--- config.mk ---
export PLATFORM = ihp-sg13g2
export DESIGN_NAME = easyaxi_rd_slice
export DESIGN_NICKNAME = d
export VERILOG_FILES = /design/src/rtl/easyaxi_rd_slice.sv
export SDC_FILE = /design/constraint.sdc
export NUM_CORES = 1
export LEC_CHECK = 0
export BUFFER_PORTS_ARGS = -buffer_cell sg13g2_buf_2
export CAP_MARGIN = 5
export CORE_MARGIN = 24
export CORE_UTILIZATION = 56
export CTS_BUF_LIST = sg13g2_buf_4
export CTS_CLUSTER_DIAMETER = 100
export DETAILED_ROUTE_END_ITERATION = 8
export PLACE_DENSITY = 0.84
export SYNTH_ARGS = -nofsm -noshare
export SYNTH_HDL_FRONTEND = slang
export SYNTH_SLANG_ARGS = --single-unit
--- constraint.sdc ---
create_clock -name clk -period 1.43 [get_ports clk]
set_input_delay 0.429 -clock clk [delete_from_list [all_inputs] [get_ports clk]]
set_output_delay 0.429 -clock clk [all_outputs]
set_load 0.05 [all_outputs]
--- src/rtl/easyaxi_rd_slice.sv ---
// easyaxi_rd_slice: AR/R register slice between EASYAXI master and slave.
// Each channel is an independent 2-entry skid buffer, or a plain wire when
// its *_REG parameter is 0.

`ifndef AXI_ID_W
`define AXI_ID_W 4
`endif
`ifndef AXI_ADDR_W
`define AXI_ADDR_W 32
`endif
`ifndef AXI_LEN_W
`define AXI_LEN_W 8
`endif
`ifndef AXI_SIZE_W
`define AXI_SIZE_W 3
`endif
`ifndef AXI_BURST_W
`define AXI_BURST_W 2
`endif
`ifndef AXI_DATA_W
`define AXI_DATA_W 32
`endif
`ifndef AXI_RESP_W
`define AXI_RESP_W 2
`endif

// Generic valid/ready skid buffer. in_ready and out_valid come straight
// from flops, so no combinational path crosses the slice.
module easyaxi_rd_slice_skid #(
  parameter int unsigned W   = 8,
  parameter bit          REG = 1'b1
) (
  input  logic         clk,
  input  logic         rst_n,
  input  logic         i_in_valid,
  output logic         o_in_ready,
  input  logic [W-1:0] i_in_data,
  output logic         o_out_valid,
  input  logic         i_out_ready,
  output logic [W-1:0] o_out_data
);
  generate
    if (REG) begin : g_reg
      // bit0 = main entry valid, bit1 = skid entry valid
      typedef enum logic [1:0] {
        EMPTY = 2'b00,
        ONE   = 2'b01,
        FULL  = 2'b11
      } state_t;

      state_t       r_state;
      state_t       w_state_nxt;
      logic [W-1:0] r_main_data;
      logic [W-1:0] r_skid_data;
      logic         w_acc_in;
      logic         w_acc_out;
      logic         w_load_main;
      logic         w_main_from_skid;
      logic         w_load_skid;

      assign o_in_ready  = (r_state != FULL);
      assign o_out_valid = (r_state != EMPTY);
      assign o_out_data  = r_main_data;
      assign w_acc_in    = i_in_valid & o_in_ready;
      assign w_acc_out   = o_out_valid & i_out_ready;

      // Next-state and payload-steering decode
      always_comb begin
        w_state_nxt      = r_state;
        w_load_main      = 1'b0;
        w_main_from_skid = 1'b0;
        w_load_skid      = 1'b0;
        unique case (r_state)
          EMPTY: begin
            if (w_acc_in) begin
              w_load_main = 1'b1;
              w_state_nxt = ONE;
            end
          end
          ONE: begin
            if (w_acc_in && w_acc_out) begin
              w_load_main = 1'b1;
            end else if (w_acc_in) begin
              w_load_skid = 1'b1;
              w_state_nxt = FULL;
            end else if (w_acc_out) begin
              w_state_nxt = EMPTY;
            end
          end
          FULL: begin
            if (w_acc_out) begin
              w_main_from_skid = 1'b1;
              w_state_nxt      = ONE;
            end
          end
          default: w_state_nxt = EMPTY;
        endcase
      end

      // State register
      always_ff @(posedge clk or negedge rst_n) begin
        if (!rst_n) begin
          r_state <= EMPTY;
        end else begin
          r_state <= w_state_nxt;
        end
      end

      // Payload registers, loaded only on acceptance or skid drain
      always_ff @(posedge clk or negedge rst_n) begin
        if (!rst_n) begin
          r_main_data <= '0;
          r_skid_data <= '0;
        end else begin
          if (w_load_main) begin
            r_main_data <= i_in_data;
          end else if (w_main_from_skid) begin
            r_main_data <= r_skid_data;
          end
          if (w_load_skid) begin
            r_skid_data <= i_in_data;
          end
        end
      end
    end else begin : g_pass
      logic w_unused_ok;
      assign w_unused_ok = clk ^ rst_n;
      assign o_out_valid = i_in_valid;
      assign o_out_data  = i_in_data;
      assign o_in_ready  = i_out_ready;
    end
  endgenerate
endmodule

module easyaxi_rd_slice #(
  parameter bit AR_REG = 1'b1,
  parameter bit R_REG  = 1'b1
) (
  input  logic                    clk,
  input  logic                    rst_n,
  input  logic                    axi_slv_arvalid,
  output logic                    axi_slv_arready,
  input  logic [`AXI_ID_W-1:0]    axi_slv_arid,
  input  logic [`AXI_ADDR_W-1:0]  axi_slv_araddr,
  input  logic [`AXI_LEN_W-1:0]   axi_slv_arlen,
  input  logic [`AXI_SIZE_W-1:0]  axi_slv_arsize,
  input  logic [`AXI_BURST_W-1:0] axi_slv_arburst,
  output logic                    axi_slv_rvalid,
  input  logic                    axi_slv_rready,
  output logic [`AXI_ID_W-1:0]    axi_slv_rid,
  output logic [`AXI_DATA_W-1:0]  axi_slv_rdata,
  output logic [`AXI_RESP_W-1:0]  axi_slv_rresp,
  output logic                    axi_slv_rlast,
  output logic                    axi_mst_arvalid,
  input  logic                    axi_mst_arready,
  output logic [`AXI_ID_W-1:0]    axi_mst_arid,
  output logic [`AXI_ADDR_W-1:0]  axi_mst_araddr,
  output logic [`AXI_LEN_W-1:0]   axi_mst_arlen,
  output logic [`AXI_SIZE_W-1:0]  axi_mst_arsize,
  output logic [`AXI_BURST_W-1:0] axi_mst_arburst,
  input  logic                    axi_mst_rvalid,
  output logic                    axi_mst_rready,
  input  logic [`AXI_ID_W-1:0]    axi_mst_rid,
  input  logic [`AXI_DATA_W-1:0]  axi_mst_rdata,
  input  logic [`AXI_RESP_W-1:0]  axi_mst_rresp,
  input  logic                    axi_mst_rlast
);
  localparam int unsigned AR_W = `AXI_ID_W + `AXI_ADDR_W + `AXI_LEN_W
                               + `AXI_SIZE_W + `AXI_BURST_W;
  localparam int unsigned R_W  = `AXI_ID_W + `AXI_DATA_W + `AXI_RESP_W + 1;

  logic [AR_W-1:0] w_ar_in;
  logic [AR_W-1:0] w_ar_out;
  logic [R_W-1:0]  w_r_in;
  logic [R_W-1:0]  w_r_out;

  assign w_ar_in = {axi_slv_arid, axi_slv_araddr, axi_slv_arlen,
                    axi_slv_arsize, axi_slv_arburst};
  assign {axi_mst_arid, axi_mst_araddr, axi_mst_arlen,
          axi_mst_arsize, axi_mst_arburst} = w_ar_out;

  assign w_r_in = {axi_mst_rid, axi_mst_rdata, axi_mst_rresp, axi_mst_rlast};
  assign {axi_slv_rid, axi_slv_rdata, axi_slv_rresp, axi_slv_rlast} = w_r_out;

  easyaxi_rd_slice_skid #(
    .W   (AR_W),
    .REG (AR_REG)
  ) u_ar (
    .clk         (clk),
    .rst_n       (rst_n),
    .i_in_valid  (axi_slv_arvalid),
    .o_in_ready  (axi_slv_arready),
    .i_in_data   (w_ar_in),
    .o_out_valid (axi_mst_arvalid),
    .i_out_ready (axi_mst_arready),
    .o_out_data  (w_ar_out)
  );

  easyaxi_rd_slice_skid #(
    .W   (R_W),
    .REG (R_REG)
  ) u_r (
    .clk         (clk),
    .rst_n       (rst_n),
    .i_in_valid  (axi_mst_rvalid),
    .o_in_ready  (axi_mst_rready),
    .i_in_data   (w_r_in),
    .o_out_valid (axi_slv_rvalid),
    .i_out_ready (axi_slv_rready),
    .o_out_data  (w_r_out)
  );
endmodule

# == Word-level counts from Yosys, hierarchy flattened ==
# Index checks and enable logic that the tools add are counted.
# totals
register_bits,180
latch_bits,0
ram_bits,0
mem_bits_ro,0
inputBits,94
output_inout_bits,92
wordCells,64
memories,0
# op_classes
n_addsub,0
mul,0
n_div,0
magnitude_cmp,0
eq_ne,14
shift,0
muxes,30
n_bitwise,4
reduce_logical,10
# op_table
operator,n
$mux 49,2
$mux 39,2
$mux 2,10
$mux 1,12
$pmux 2 s3,2
$ne 2x1->1 const B,4
$ne 2x2->1 const B,4
$reduce_and 4->1,2
$reduce_bool 2->1,4
$ne 3x1->1 const B,2
$and 1x1->1,4
$eq 2x1->1 const B,2
$eq 2x2->1 const B,2
$logic_not 2->1,2
$pmux 1 s2,2
$logic_and 1x1->1,2

# == Depth between registers and ports, before layout ==
# Gate-level depths: netlist of the first run.
# depth
ltp_word,6
mapped_depth,7
ltp_nobuf,3

# == By module ==
# Synthesis of the first run repeated with hierarchy kept, for this count alone.
# unflattened
cells_unflattened,496
hier_area_um2,14288.4
# by_module_without_submodules
module,instances,cells_each,area_each_um2,seq_area_each_um2
easyaxi_rd_slice_skid at u_ar,1,275,7983.4,4898.9
easyaxi_rd_slice_skid at u_r,1,221,6305.0,3919.1

# == Worst setup path after synthesis of the first run ==
# OpenSTA, ideal clock, no wires.
# synth_timing
path_kind,input to register
start,in axi_slv_arvalid
end,reg u_ar.g_reg.r_skid_data[38]
setup_time_ps,122
arrival_time_ps,1097
required_ps,1308
setup_slack_ps,212
cell_stages,7
n_path_buf,4
cell_sequence,nor2b_2 -> buf_8 -> nor2b_2 -> buf_8 -> buf_16 -> buf_16 -> mux2_1
# synth_between
elab_chain_cells,4
word_cells_on_any_way,5
cone_classes,mux (3); bitwise (1); reduce/logical (1)
# synth_lines
element,line_no,source
start: declaration,141,"input logic axi_slv_arvalid,"
$and 1x1->1 (*),64,assign w_acc_in = i_in_valid & o_in_ready;
$mux 1 or $logic_and 1x1->1 (tied branches),"83, 81",
$mux 1 (*),81,if (w_acc_in && w_acc_out) begin
$mux 1 (*),73,unique case (r_state)
end signal: assignment,121,r_skid_data <= i_in_data;
end: declaration,54,logic [W-1:0] r_skid_data;
# Every way passes the cells marked *; elsewhere a longest branch is shown, timed or not.
# A chain may end at the register's enable or synchronous reset.

# == Worst setup path in the final report of the first run ==
# layout_timing
start,reg u_ar.g_reg.r_state[0]
end,out axi_mst_arvalid
# layout_between
elab_chain_cells,1
# layout_lines
element,line_no,source
start: declaration,51,state_t r_state;
start signal: assignment,105,r_state <= w_state_nxt;
$reduce_bool 2->1,62,assign o_out_valid = (r_state != EMPTY);
end: declaration,154,"output logic axi_mst_arvalid,"
# Every way passes these cells.

==> qor.tcl, run 1 <==
set qor(run_status) {finished, violations left}
set qor(failed_checks) {max-fanout violations}
set qor(pwr-share-clk_pct) 15.4
set qor(endpoint) {axi_mst_arvalid}
set qor(hold_slack_ps) 226
set qor(initial_util_pct) 58.0
set qor(drt_iter0_markers) 189
set qor(synth.lib_cells_used.distinct) 16
set qor(antenna_violating_nets_post_route) 0
set qor(gp_congestion) 0.560
set qor(dp_hpwl_mm) 21.5
set qor(cts.root.buffer_cell) {sg13g2_buf_4}
set qor(post_synthesis_net_count) 591
set qor(max-vdd-ir-drop_uv) 5470
set qor(detail_route.vias_per_cell) 6.10
set qor(io_pins) 186
set qor(slew_violations) 0
set qor(net_sw_share_pct) 26.1
set qor(cts_bufs_inserted) 49
set qor(final.fill_count) 1023
set qor(postCtsHoldBufs) 0
set qor(drc) 0
set qor(setup.reg_to_reg.worst_slack_ps) 300
set qor(leakagePower_nw) 617
set qor(grt_start_max_net_pins) 17
set qor(worst_r2r_endpoint) {u_r.g_reg.r_skid_data[38]$_DFFE_PN0P_}
set qor(p_total_w) 0.0162
set qor(switching_power_w) 0.00425
set qor(final_setup_violation_count) 0
set qor(dr_total_vias) 4855
set qor(drt_first_pass_iters) 4
set qor(max_slew_margin_pct) 90.6
set qor(dpl-instance-area_mm2) 0.0165
set qor(critical_path_arrival_ps) 920
set qor(intPower_w) 0.0120
set qor(crit_path_required_time_ps) 1000
set qor(synth.largest_area_cell) {sg13g2_dfrbpq_1}
set qor(post_synth.cell_area_avg_um2) 29.0
set qor(achievable-frequency_mhz) 742
set qor(critPathMaxFanout) 5
set qor(startpoint) {u_ar.g_reg.r_state[0]$_DFFE_PN0P_}
set qor(floorplan.die_area_mm2) 0.0434
set qor(routed_wire_length_per_instance_um) 34.3
set qor(yosysWarningCount) 1
set qor(clkSinkCount) 180
set qor(ys_ff_latch) 180
set qor(seq_area_frac_synth_pct) 61.2
set qor(tapCellCount) 0
set qor(yosysTopAreaCellShare_pct) 61.2
set qor(yosys-top-cells-area) {sg13g2_dfrbpq_1 (61%), sg13g2_mux2_1 (33%), sg13g2_buf_8 (1.8%)}
set qor(rsz0062_at_grt) {no}
set qor(wire_length_of_the_first_global_routing_pass_mm) 40.6
set qor(crit-reg2reg-launch) {u_r.g_reg.r_state[0]$_DFFE_PN0P_}
set qor(htreeDepth) 5
set qor(power_per_cell_area_mw_per_mm2) 938
set qor(cts.repair_timing.setup_buffer_count) 0
set qor(route.final.wire_length_mm) 27.3
set qor(antenna_found_initial) 0
set qor(fin_crit_sh_pct) 94.2
set qor(power.share.combinational_pct) 26.4
set qor(critical_path_type) {reg2out}
set qor(r2r_depth) 4
set qor(final_period_minus_worst_setup_slack_ps) 1350
set qor(final_hold_viol_count) 0
set qor(clk_transition_reported_paths_ps) 50
set qor(drive_gt1_share_pct) 36.4
set qor(design.final.nets) 880
set qor(sequential_cell_area_mm2) 0.00882
set qor(totalNegativeSetupSlack_ps) 0
set qor(hp-class) {in2reg}
set qor(clkLatencyLatePin_ps) 400
set qor(core_region_area_mm2) 0.0248
set qor(cts_tree) {done}
set qor(layout-area-overhead-vs-synth_pct) 20.3
set qor(synth.cell_area_mm2) 0.0144
set qor(finClkSkew_ps) 11.6
set qor(rows) 41
set qor(clk_path_buf_depth) 3
set qor(start_kind) {register}
set qor(place.port_buffers) 185
set qor(placed_cells) 735
set qor(synth_cells) 497
set qor(transition_at_the_pin_with_the_smallest_max_transition_slack_ps) 237
set qor(final_non_filler_cell_area_mm2) 0.0173
set qor(fin_cells) 796
set qor(cap_violations) 0
set qor(multi_input_area_mm2) 0.00502
set qor(worst_setup_path_end_kind) {output port}
set qor(gr-total-overflow) 0
set qor(die_width_um) 208
set qor(fanout_violations) 1
set qor(floorplan.die.height_um) 208
set qor(globalRouteTotalUtil_pct) 8.33
set qor(antennaDiodeCount) 0
set qor(grt_pass1_vias) 5453
set qor(pwr-share-seq_pct) 58.2
cell type report:
| cell class | count | share of cell area (%) |
|---|---|---|
| flip-flops and latches | 180 | 50.9 |
| clock buffers | 49 | 4.11 |
| multi-input cells | 286 | 29.0 |
| repair buffers | 269 | 15.6 |
| clock inverters | 12 | 0.377 |
cell families after synthesis:
logic type / share of synthesized area (%)
AOI/OAI and AO/OA: 0.176
DFF: 61.2
muxes: 33.4
buffers and inverters: 3.89
and+or+nand+nor: 1.30
worst min-delay path by stage:
stage	startpoint	endpoint	slack [ps]	depth (start not counted)
2_1_floorplan	u_ar.g_reg.r_skid_data[38]$_DFFE_PN0P_	u_ar.g_reg.r_skid_data[38]$_DFFE_PN0P_	300	1
3_3_place_gp	u_ar.o_out_data[25]$_DFFE_PN0P_	u_ar.o_out_data[25]$_DFFE_PN0P_	310	1
3_5_place_dp	u_ar.o_out_data[23]$_DFFE_PN0P_	u_ar.o_out_data[23]$_DFFE_PN0P_	310	1
4_1_cts	axi_slv_arvalid	u_ar.g_reg.r_state[1]$_DFFE_PN0P_	200	3
5_1_grt	axi_slv_araddr[18]	u_ar.g_reg.r_skid_data[31]$_DFFE_PN0P_	180	2
6_report	axi_slv_arvalid	u_ar.g_reg.r_state[1]$_DFFE_PN0P_	230	3
sequential cells by signal (all words and copies together) (netlist names):
register                count
u_r.g_reg.r_skid_data      39
u_ar.o_out_data            49
u_ar.g_reg.r_skid_data     49
u_r.o_out_data             39
u_r.g_reg.r_state           2
u_ar.g_reg.r_state          2
what timing repair did:
item,CTS,global route
endpoints found under the hold margin,0,0
endpoints found under the setup margin,0,1
resized for setup,0,2
placed cells by master, fill, tap and decap left out:
cell | netlist | routed
sg13g2_mux2_1 | 265 | 265
sg13g2_buf_2 | 15 | 208
sg13g2_dfrbpq_1 | 180 | 179
sg13g2_buf_4 | 2 | 55
sg13g2_buf_1 | 0 | 35
sg13g2_buf_8 | 11 | 20
sg13g2_inv_1 | 0 | 12
sg13g2_nor2b_2 | 4 | 4
sg13g2_nor2_1 | 3 | 3
sg13g2_nand2b_1 | 3 | 3
sg13g2_or2_1 | 2 | 2
sg13g2_nand2_1 | 2 | 2
sg13g2_nor2b_1 | 2 | 2
sg13g2_a21o_1 | 2 | 2
sg13g2_nor3_2 | 1 | 1
sg13g2_nand2_2 | 1 | 1
sg13g2_and2_1 | 1 | 1
sg13g2_dfrbpq_2 | 0 | 1
critical path, stage by stage (launching register included):
cell	delay [ps]
sg13g2_dfrbpq_1	240
sg13g2_or2_1	140
sg13g2_buf_4	140
layer usage:
metal	vias up	wire, µm	GRT usage, %
Metal4	0	367	0.0719
Metal5	-	0	0
Metal2	2274	15600	21.8
Metal3	50	11300	12.5
Metal1	2531	-	-
cell usage after synthesis:
cell and instances:
sg13g2_nand2_1 2, sg13g2_nor3_2 1, sg13g2_buf_4 2, sg13g2_mux2_1 265
sg13g2_nand2b_1 3, sg13g2_buf_8 11, sg13g2_nand2_2 1, sg13g2_buf_16 3
sg13g2_or2_1 2, sg13g2_buf_2 15, sg13g2_nor2_1 3, sg13g2_a21o_1 2
sg13g2_and2_1 1, sg13g2_nor2b_2 4, sg13g2_nor2b_1 2, sg13g2_dfrbpq_1 180
through the flow:
stage	worst slack [ps]	util, %
finish	82.6	69.7
global route	5.91	69.7
CTS	33.8	69.7
detailed placement	30.8	66.5
global placement	95.2	66.5
floorplan	212	-
power groups by stage:
stage	Sequential (W)	Combinational [W]	Clock (W)
floorplan	0.0109	0.00155	0
global placement	0.00947	0.00425	0
detailed placement	0.00953	0.00434	0
CTS	0.00946	0.00434	0.00253
global route	0.00957	0.00451	0.00275
finish	0.00945	0.00429	0.00250
Power figures use the tool's default switching activity.
==> inputs of run 2 (changes only) <==
--- a/config.mk
+++ b/config.mk
@@ -7,12 +7,13 @@
 export LEC_CHECK = 0
 export BUFFER_PORTS_ARGS = -buffer_cell sg13g2_buf_2
 export CAP_MARGIN = 5
+export CORE_ASPECT_RATIO = 0.75
 export CORE_MARGIN = 24
-export CORE_UTILIZATION = 56
+export CORE_UTILIZATION = 60
 export CTS_BUF_LIST = sg13g2_buf_4
 export CTS_CLUSTER_DIAMETER = 100
 export DETAILED_ROUTE_END_ITERATION = 8
-export PLACE_DENSITY = 0.84
+export PLACE_DENSITY = 0.89
 export SYNTH_ARGS = -nofsm -noshare
 export SYNTH_HDL_FRONTEND = slang
 export SYNTH_SLANG_ARGS = --single-unit
==> constraint.sdc (replaced) <==
create_clock -name clk -period 1.6 [get_ports clk]
set_input_delay 0.48 -clock clk [delete_from_list [all_inputs] [get_ports clk]]
set_output_delay 0.48 -clock clk [all_outputs]
set_load 0.05 [all_outputs]
==> run 2 against run 1 <==
  * The run still ends with max-fanout violations unresolved
  * First-iteration DRC count is 17% higher
  * Core utilization is 5.0 points higher
  * Clock power shrank 12%
==> qor.tcl, run 2 (synthesized netlist as in run 1, its figures left out) <==
set qor(design.final.nets) 881 ;# +0.11%
set qor(max-vdd-ir-drop_uv) 8320 ;# +52%
set qor(drc) 0 ;# unchanged
set qor(fin_crit_sh_pct) 84.3
set qor(worst_r2r_endpoint) {u_ar.g_reg.r_skid_data[26]$_DFFE_PN0P_}
set qor(htreeDepth) 5 ;# unchanged
set qor(cts.repair.resized) 0 ;# unchanged
set qor(gp_congestion) 0.553 ;# -1.4%
set qor(cts_bufs_inserted) 49 ;# unchanged
set qor(antennaDiodeCount) 0 ;# unchanged
set qor(failed_checks) {max-fanout violations}
set qor(worst_setup_path_end_kind) {output port}
set qor(r2r_depth) 5 ;# +1
set qor(final_setup_violation_count) 0 ;# unchanged
set qor(core_region_area_mm2) 0.0229 ;# -7.6%
set qor(dp_hpwl_mm) 22.1 ;# +2.7%
set qor(final_hold_viol_count) 0 ;# unchanged
set qor(hp-class) {in2reg}
set qor(layout.cells.most_common_list) {sg13g2_mux2_1 (265), sg13g2_buf_2 (214), sg13g2_dfrbpq_1 (180)}
set qor(globalRouteTotalUtil_pct) 8.91 ;# +0.58 points
set qor(setup.reg_to_reg.worst_slack_ps) 470 ;# +170 ps
set qor(grt_start_max_net_pins) 17 ;# unchanged
set qor(critPathMaxFanout) 6 ;# +1
set qor(drt_first_pass_iters) 4 ;# unchanged
set qor(grt_pass1_vias) 5477 ;# +0.44%
set qor(critical_path_type) {reg2out}
set qor(postCtsHoldBufs) 0 ;# unchanged
set qor(gr-total-overflow) 0 ;# unchanged
set qor(routed_wire_length_per_instance_um) 34.6 ;# +1.0%
set qor(dr_total_vias) 4902 ;# +0.97%
set qor(critical_path_arrival_ps) 870 ;# -50 ps
set qor(fanout_violations) 1 ;# unchanged
set qor(leakagePower_nw) 506 ;# -18%
set qor(achievable-frequency_mhz) 741
set qor(totalNegativeSetupSlack_ps) 0 ;# unchanged
set qor(startpoint) {u_r.g_reg.r_state[1]$_DFFE_PN0P_}
set qor(antenna_violating_nets_post_route) 0 ;# unchanged
set qor(die_width_um) 227 ;# +8.9%
set qor(endpoint) {axi_slv_rvalid}
set qor(wire_length_of_the_first_global_routing_pass_mm) 42.0 ;# +3.5%
set qor(final.fill_count) 878 ;# -14%
set qor(initial_util_pct) 62.7 ;# +4.8 points
set qor(crit-reg2reg-launch) {u_ar.g_reg.r_state[0]$_DFFE_PN0P_}
set qor(place.port_buffers) 185 ;# unchanged
set qor(final_period_minus_worst_setup_slack_ps) 1350
set qor(final_core_utilization_pct) 74.7 ;# +5.0 points
set qor(floorplan.die.height_um) 182 ;# -13%
set qor(transition_at_the_pin_with_the_smallest_max_transition_slack_ps) 237 ;# +0.318 ps
set qor(clk_transition_reported_paths_ps) 50 ;# about the same
set qor(final_common_cell) {sg13g2_mux2_1}
set qor(cap_violations) 0 ;# unchanged
set qor(layout-area-overhead-vs-synth_pct) 19.1
set qor(io_pins) 186 ;# unchanged
set qor(cts.repair_timing.setup_buffer_count) 0 ;# unchanged
set qor(rsz0062_at_grt) {no}
set qor(rows) 34 ;# -17%
set qor(power_per_cell_area_mw_per_mm2) 846 ;# -9.9%
set qor(crit_path_required_time_ps) 1120 ;# +120 ps
set qor(clkSinkCount) 180 ;# unchanged
set qor(multi_input_area_mm2) 0.00502 ;# unchanged
set qor(slew_violations) 0 ;# unchanged
set qor(route.final.wire_length_mm) 27.6 ;# +1.2%
set qor(clkLatencyLatePin_ps) 390 ;# about the same
set qor(finClkSkew_ps) 14.2 ;# +2.62 ps
set qor(cts_tree) {done}
set qor(clk_path_buf_depth) 3 ;# unchanged
set qor(cts.root.buffer_cell) {sg13g2_buf_4}
set qor(floorplan.die_area_mm2) 0.0413 ;# -4.8%
set qor(start_kind) {register}
set qor(drive_gt1_share_pct) 35.4 ;# -1.0 points
set qor(drt_iter0_markers) 221 ;# +17%
set qor(antenna_found_initial) 0 ;# unchanged
set qor(max_slew_margin_pct) 90.5 ;# about the same
set qor(sequential_cell_area_mm2) 0.00882 ;# about the same
set qor(tapCellCount) 0 ;# unchanged
set qor(run_status) {finished, violations left}
set qor(detail_route.vias_per_cell) 6.15 ;# +0.84%
## run 2: critical path, stage by stage (launching register included)
cell	delay (ps)
sg13g2_dfrbpq_1	230
sg13g2_or2_1	120
sg13g2_buf_2	140
## run 2: through the flow
stage | worst slack (ps) | power (W) | cells | cell area [µm²] | hold slack, ps
after floorplan | 331 | 0.0111 | 497 | 14400 | 299
after global placement | 177 | 0.0122 | 736 | 16400 | 307
after detailed placement | 125 | 0.0124 | 736 | 16400 | 309
after CTS | 226 | 0.0146 | 797 | 17100 | 266
after global routing | 175 | 0.0151 | 797 | 17100 | 234
final | 251 | 0.0145 | 797 | 17100 | 289
## run 2: per-layer routing
| layer | routed length, µm | GRT usage [%] |
|---|---|---|
| Metal3 | 11500 | 13.3 |
| Metal2 | 15900 | 23.4 |
| Metal4 | 181 | 0 |
| Metal5 | 0 | 0 |
## run 2: cell type report
| type | count | share of cell area, % |
|---|---|---|
| Clock inverter | 12 | 0.381 |
| Clock buffer | 49 | 4.15 |
| Multi-Input combinational cell | 286 | 29.3 |
| Timing Repair Buffer | 270 | 14.7 |
| Sequential cell | 180 | 51.4 |
## run 2: power by group
part / switching [W] / internal (W) / total, W
clock: 0.00107 / 0.00114 / 0.00221
combinational: 0.00220 / 0.00162 / 0.00382
sequential: 0.000529 / 0.00793 / 0.00846
## run 2: worst min path at each step
stage | from | depth (start not counted) | endpoint
2_1_floorplan | u_ar.g_reg.r_skid_data[38]$_DFFE_PN0P_ | 1 | u_ar.g_reg.r_skid_data[38]$_DFFE_PN0P_
3_3_place_gp | u_r.o_out_data[13]$_DFFE_PN0P_ | 1 | u_r.o_out_data[13]$_DFFE_PN0P_
6_report | axi_slv_arlen[2] | 2 | u_ar.g_reg.r_skid_data[7]$_DFFE_PN0P_
5_1_grt | axi_mst_rdata[22] | 2 | u_r.g_reg.r_skid_data[25]$_DFFE_PN0P_
4_1_cts | axi_slv_arvalid | 3 | u_ar.g_reg.r_state[1]$_DFFE_PN0P_
3_5_place_dp | u_r.o_out_data[3]$_DFFE_PN0P_ | 1 | u_r.o_out_data[3]$_DFFE_PN0P_
==> inputs of run 3 (changes only) <==
--- a/config.mk
+++ b/config.mk
@@ -5,15 +5,16 @@
 export SDC_FILE = /design/constraint.sdc
 export NUM_CORES = 1
 export LEC_CHECK = 0
+export ABC_AREA = 1
 export BUFFER_PORTS_ARGS = -buffer_cell sg13g2_buf_2
 export CAP_MARGIN = 5
 export CORE_ASPECT_RATIO = 0.75
 export CORE_MARGIN = 24
-export CORE_UTILIZATION = 60
+export CORE_UTILIZATION = 51
 export CTS_BUF_LIST = sg13g2_buf_4
 export CTS_CLUSTER_DIAMETER = 100
 export DETAILED_ROUTE_END_ITERATION = 8
-export PLACE_DENSITY = 0.89
+export PLACE_DENSITY = 0.79
 export SYNTH_ARGS = -nofsm -noshare
 export SYNTH_HDL_FRONTEND = slang
 export SYNTH_SLANG_ARGS = --single-unit
==> constraint.sdc (replaced) <==
create_clock -name clk -period 1.2 [get_ports clk]
set_input_delay 0.36 -clock clk [delete_from_list [all_inputs] [get_ports clk]]
set_output_delay 0.36 -clock clk [all_outputs]
set_load 0.05 [all_outputs]
==> run 3 against run 2 <==
  * The flow still finishes with violations (max-fanout violations)
  * Register-to-register slack worse by 390 ps
  * Sequential power up 28%
  * Synthesized cell count up 110%
  * Via count rose by 50%
  * Critical path depth grew 1
  * Clock power rose by 36%
  * Sequential share of layout area is 5.0 points lower
  * Combinational power increased by 21%
  * Setup slack worse by 240 ps
  * Power is 27% higher
  * Cell count increased by 75%
  * Design area up 11%
  * Critical endpoint unchanged
==> qor.tcl, run 3 <==
set qor(clkLatencyLatePin_ps) 400 ;# about the same
set qor(layout.cells.most_common_list) {sg13g2_nand2_1 (354), sg13g2_buf_2 (209), sg13g2_dfrbpq_1 (176)}
set qor(rsz0062_at_grt) {yes}
set qor(grt_busiest_layer) {Metal2}
set qor(leakagePower_nw) 799 ;# +58%
set qor(seq_area_frac_synth_pct) 55.5 ;# -5.7 points
set qor(placed_cells) 1326 ;# +80%
set qor(gp_congestion) 0.517 ;# -6.5%
set qor(route.final.wire_length_mm) 32.5 ;# +18%
set qor(routed_wire_length_per_instance_um) 23.4 ;# -33%
set qor(drc) 0 ;# unchanged
set qor(dp_hpwl_mm) 26.0 ;# +18%
set qor(gr-total-overflow) 0 ;# unchanged
set qor(initial_util_pct) 52.9 ;# -9.8 points
set qor(synth.cell_area_mm2) 0.0159 ;# +10%
set qor(drive_gt1_share_pct) 22.8 ;# -13 points
set qor(totalNegativeSetupSlack_ps) 0 ;# unchanged
set qor(antenna_found_initial) 0 ;# unchanged
set qor(transition_at_the_pin_with_the_smallest_max_transition_slack_ps) 253 ;# +15.6 ps
set qor(grt_start_max_net_pins) 17 ;# unchanged
set qor(htreeDepth) 5 ;# unchanged
set qor(postCtsHoldBufs) 0 ;# unchanged
set qor(synthFlopType) {sg13g2_dfrbpq_1}
set qor(post_synth.cell_area_avg_um2) 15.0 ;# -48%
set qor(tapCellCount) 0 ;# unchanged
set qor(drt_first_pass_iters) 4 ;# unchanged
set qor(design.final.nets) 1477 ;# +68%
set qor(cts_tree) {done}
set qor(critical_path_arrival_ps) 830 ;# -40 ps
set qor(globalRoutemetal3Util_pct) 13.4 ;# +0.095 points
set qor(synth.largest_area_cell) {sg13g2_dfrbpq_1}
set qor(fanout_violations) 1 ;# unchanged
set qor(final_hold_viol_count) 0 ;# unchanged
set qor(grt_pass1_vias) 7805 ;# +43%
set qor(grtUsagemetal4_pct) 0 ;# unchanged
set qor(wire_length_of_the_first_global_routing_pass_mm) 50.6 ;# +20%
set qor(run_status) {finished, violations left}
set qor(final_common_cell) {sg13g2_nand2_1}
set qor(power_per_cell_area_mw_per_mm2) 972 ;# +15%
set qor(synth.lib_cells_used.distinct) 17 ;# +1
set qor(worst_slack_ps) 12.7 ;# -239 ps
set qor(floorplan.die_area_mm2) 0.0506 ;# +22%
set qor(critical_path_type) {reg2out}
set qor(cts_bufs_inserted) 49 ;# unchanged
set qor(final_setup_violation_count) 0 ;# unchanged
set qor(drt_iter0_markers) 351 ;# +59%
set qor(clkSinkCount) 180 ;# unchanged
set qor(final.fill_count) 1577 ;# +80%
set qor(critPathMaxFanout) 3 ;# -3
set qor(fin_cells) 1393 ;# +75%
set qor(dr_total_vias) 7349 ;# +50%
set qor(antenna_violating_nets_post_route) 0 ;# unchanged
set qor(final_period_minus_worst_setup_slack_ps) 1190
set qor(core_region_area_mm2) 0.0300 ;# +31%
set qor(slew_violations) 0 ;# unchanged
set qor(failed_checks) {max-fanout violations}
set qor(antennaDiodeCount) 0 ;# unchanged
set qor(ys_ff_latch) 180 ;# unchanged
set qor(finClkSkew_ps) 9.71 ;# -4.46 ps
set qor(yosysTopAreaCellShare_pct) 55.5 ;# -5.7 points
set qor(die_width_um) 252 ;# +11%
set qor(synth_cells) 1058 ;# +110%
set qor(place_worst_setup_slack_ps) -64.6 ;# -189 ps
set qor(crit_path_required_time_ps) 840 ;# -280 ps
set qor(globalRouteTotalUtil_pct) 8.58 ;# -0.33 points
set qor(max_slew_margin_pct) 89.9 ;# -0.62 points
set qor(hp-class) {in2reg}
set qor(cap_violations) 0 ;# unchanged
set qor(start_kind) {register}
set qor(detail_route.vias_per_cell) 5.28 ;# -14%
set qor(worst_setup_path_end_kind) {output port}
set qor(floorplan.die.height_um) 201 ;# +10%
set qor(cts.root.buffer_cell) {sg13g2_buf_4}
set qor(clk_path_buf_depth) 3 ;# unchanged
set qor(achievable-frequency_mhz) 842
set qor(layout-area-overhead-vs-synth_pct) 19.8
set qor(io_pins) 186 ;# unchanged
set qor(yosys-top-cells-area) {sg13g2_dfrbpq_1 (56%), sg13g2_nand2_1 (16%), sg13g2_nor2_1 (7.9%)}
set qor(yosysWarningCount) 1 ;# unchanged
set qor(synthMostInstantiatedCell) {sg13g2_nand2_1}
set qor(post_synthesis_net_count) 1152 ;# +95%
set qor(clk_transition_reported_paths_ps) 50 ;# about the same
set qor(metal2_track_utilization_from_global_routing_pct) 21.8 ;# -1.6 points
set qor(max-vdd-ir-drop_uv) 17600 ;# +110%
set qor(fin_crit_sh_pct) 98.9
set qor(place.port_buffers) 185 ;# unchanged
set qor(rows) 39 ;# +15%
set qor(synth_top_cells_by_count) {sg13g2_nand2_1 (357), sg13g2_dfrbpq_1 (180), sg13g2_nor2_1 (173), sg13g2_inv_1 (91), sg13g2_nand2b_1 (91)}
## run 3: changes by cell type in the layout (fill, tap and decap cells not counted), moves of 5 or more
cell	previous run	this run
sg13g2_buf_4	55	74
sg13g2_o21ai_1	0	89
sg13g2_buf_2	214	209
sg13g2_nand2b_1	3	91
sg13g2_nor2_1	3	173
sg13g2_buf_8	6	16
sg13g2_nand2_1	2	354
sg13g2_buf_1	43	83
sg13g2_mux2_1	265	0
sg13g2_inv_1	12	103
sg13g2_nand2_2	1	8
## run 3: cells by family (layout without fill, tap and decap cells)
logic type	Yosys count	after routing	synth area share [%]
buf+inv	153	488	8.96
flops	180	180	55.5
simple gates	634	634	30.3
compound gates	91	91	5.20
## run 3: final timing paths
| kind | startpoint | to | slack [ps] | cells past startpoint |
|---|---|---|---|---|
| max in group asynchronous | rst_n | u_ar.g_reg.r_skid_data[1]$_DFFE_PN0P_ | 600 | 4 |
| min in group asynchronous | rst_n | u_ar.g_reg.r_skid_data[25]$_DFFE_PN0P_ | 240 | 2 |
| hold reg to reg | u_r.g_reg.r_skid_data[30]$_DFFE_PN0P_ | u_r.g_reg.r_skid_data[30]$_DFFE_PN0P_ | 290 | 2 |
| setup / recovery | u_r.g_reg.r_state[1]$_DFFE_PN0P_ | axi_slv_rvalid | 10 | 3 |
| setup reg to reg | u_r.g_reg.r_state[1]$_DFFE_PN0P_ | u_r.o_out_data[0]$_DFFE_PN0P_ | 80 | 10 |
| hold / removal | axi_slv_arvalid | u_ar.g_reg.r_state[1]$_DFFE_PN0P_ | 140 | 3 |
## run 3: report_power, final
part	switching, W	internal [W]
sequential	0.000547	0.0103
clock	0.00147	0.00152
combinational	0.00302	0.00162
total	0.00504	0.0134
## run 3: what timing repair did
item | in CTS | in global routing
setup buffers | 2 | 4
endpoints found under the setup margin | 4 | 13
resized for setup | 12 | 10
pin swaps | 0 | 2
## run 3: area by class of cell
type	count	area (µm²)	area share, %
clock buffers	49	711	3.74
clock inverters	12	65.3	0.343
inverters	94	528	2.78
multi-input cells	725	5650	29.7
flip-flops and latches	180	8830	46.4
repair buffers	333	3240	17.0
## run 3: critical path, stage by stage (launching register included)
cell and delay (ps):
sg13g2_dfrbpq_2 220, sg13g2_inv_4 30, sg13g2_nand2b_1 80, sg13g2_buf_8 110
## run 3: metal layers
layer | vias up | routed length (µm)
Metal1 | 3989 | -
Metal2 | 3260 | 18400
Metal3 | 100 | 13700
Metal4 | 0 | 405
Metal5 | - | 0
## run 3: per-stage QoR
stage | total power [W] | hold slack [ps] | instance area (µm²) | util [%]
2_1_floorplan | 0.0140 | 265 | 15900 | -
3_3_place_gp | 0.0154 | 274 | 18100 | 60.3
3_5_place_dp | 0.0155 | 277 | 18100 | 60.3
4_1_cts | 0.0185 | 113 | 18900 | 63.1
5_1_grt | 0.0193 | 92.7 | 19000 | 63.4
6_report | 0.0185 | 140 | 19000 | 63.4
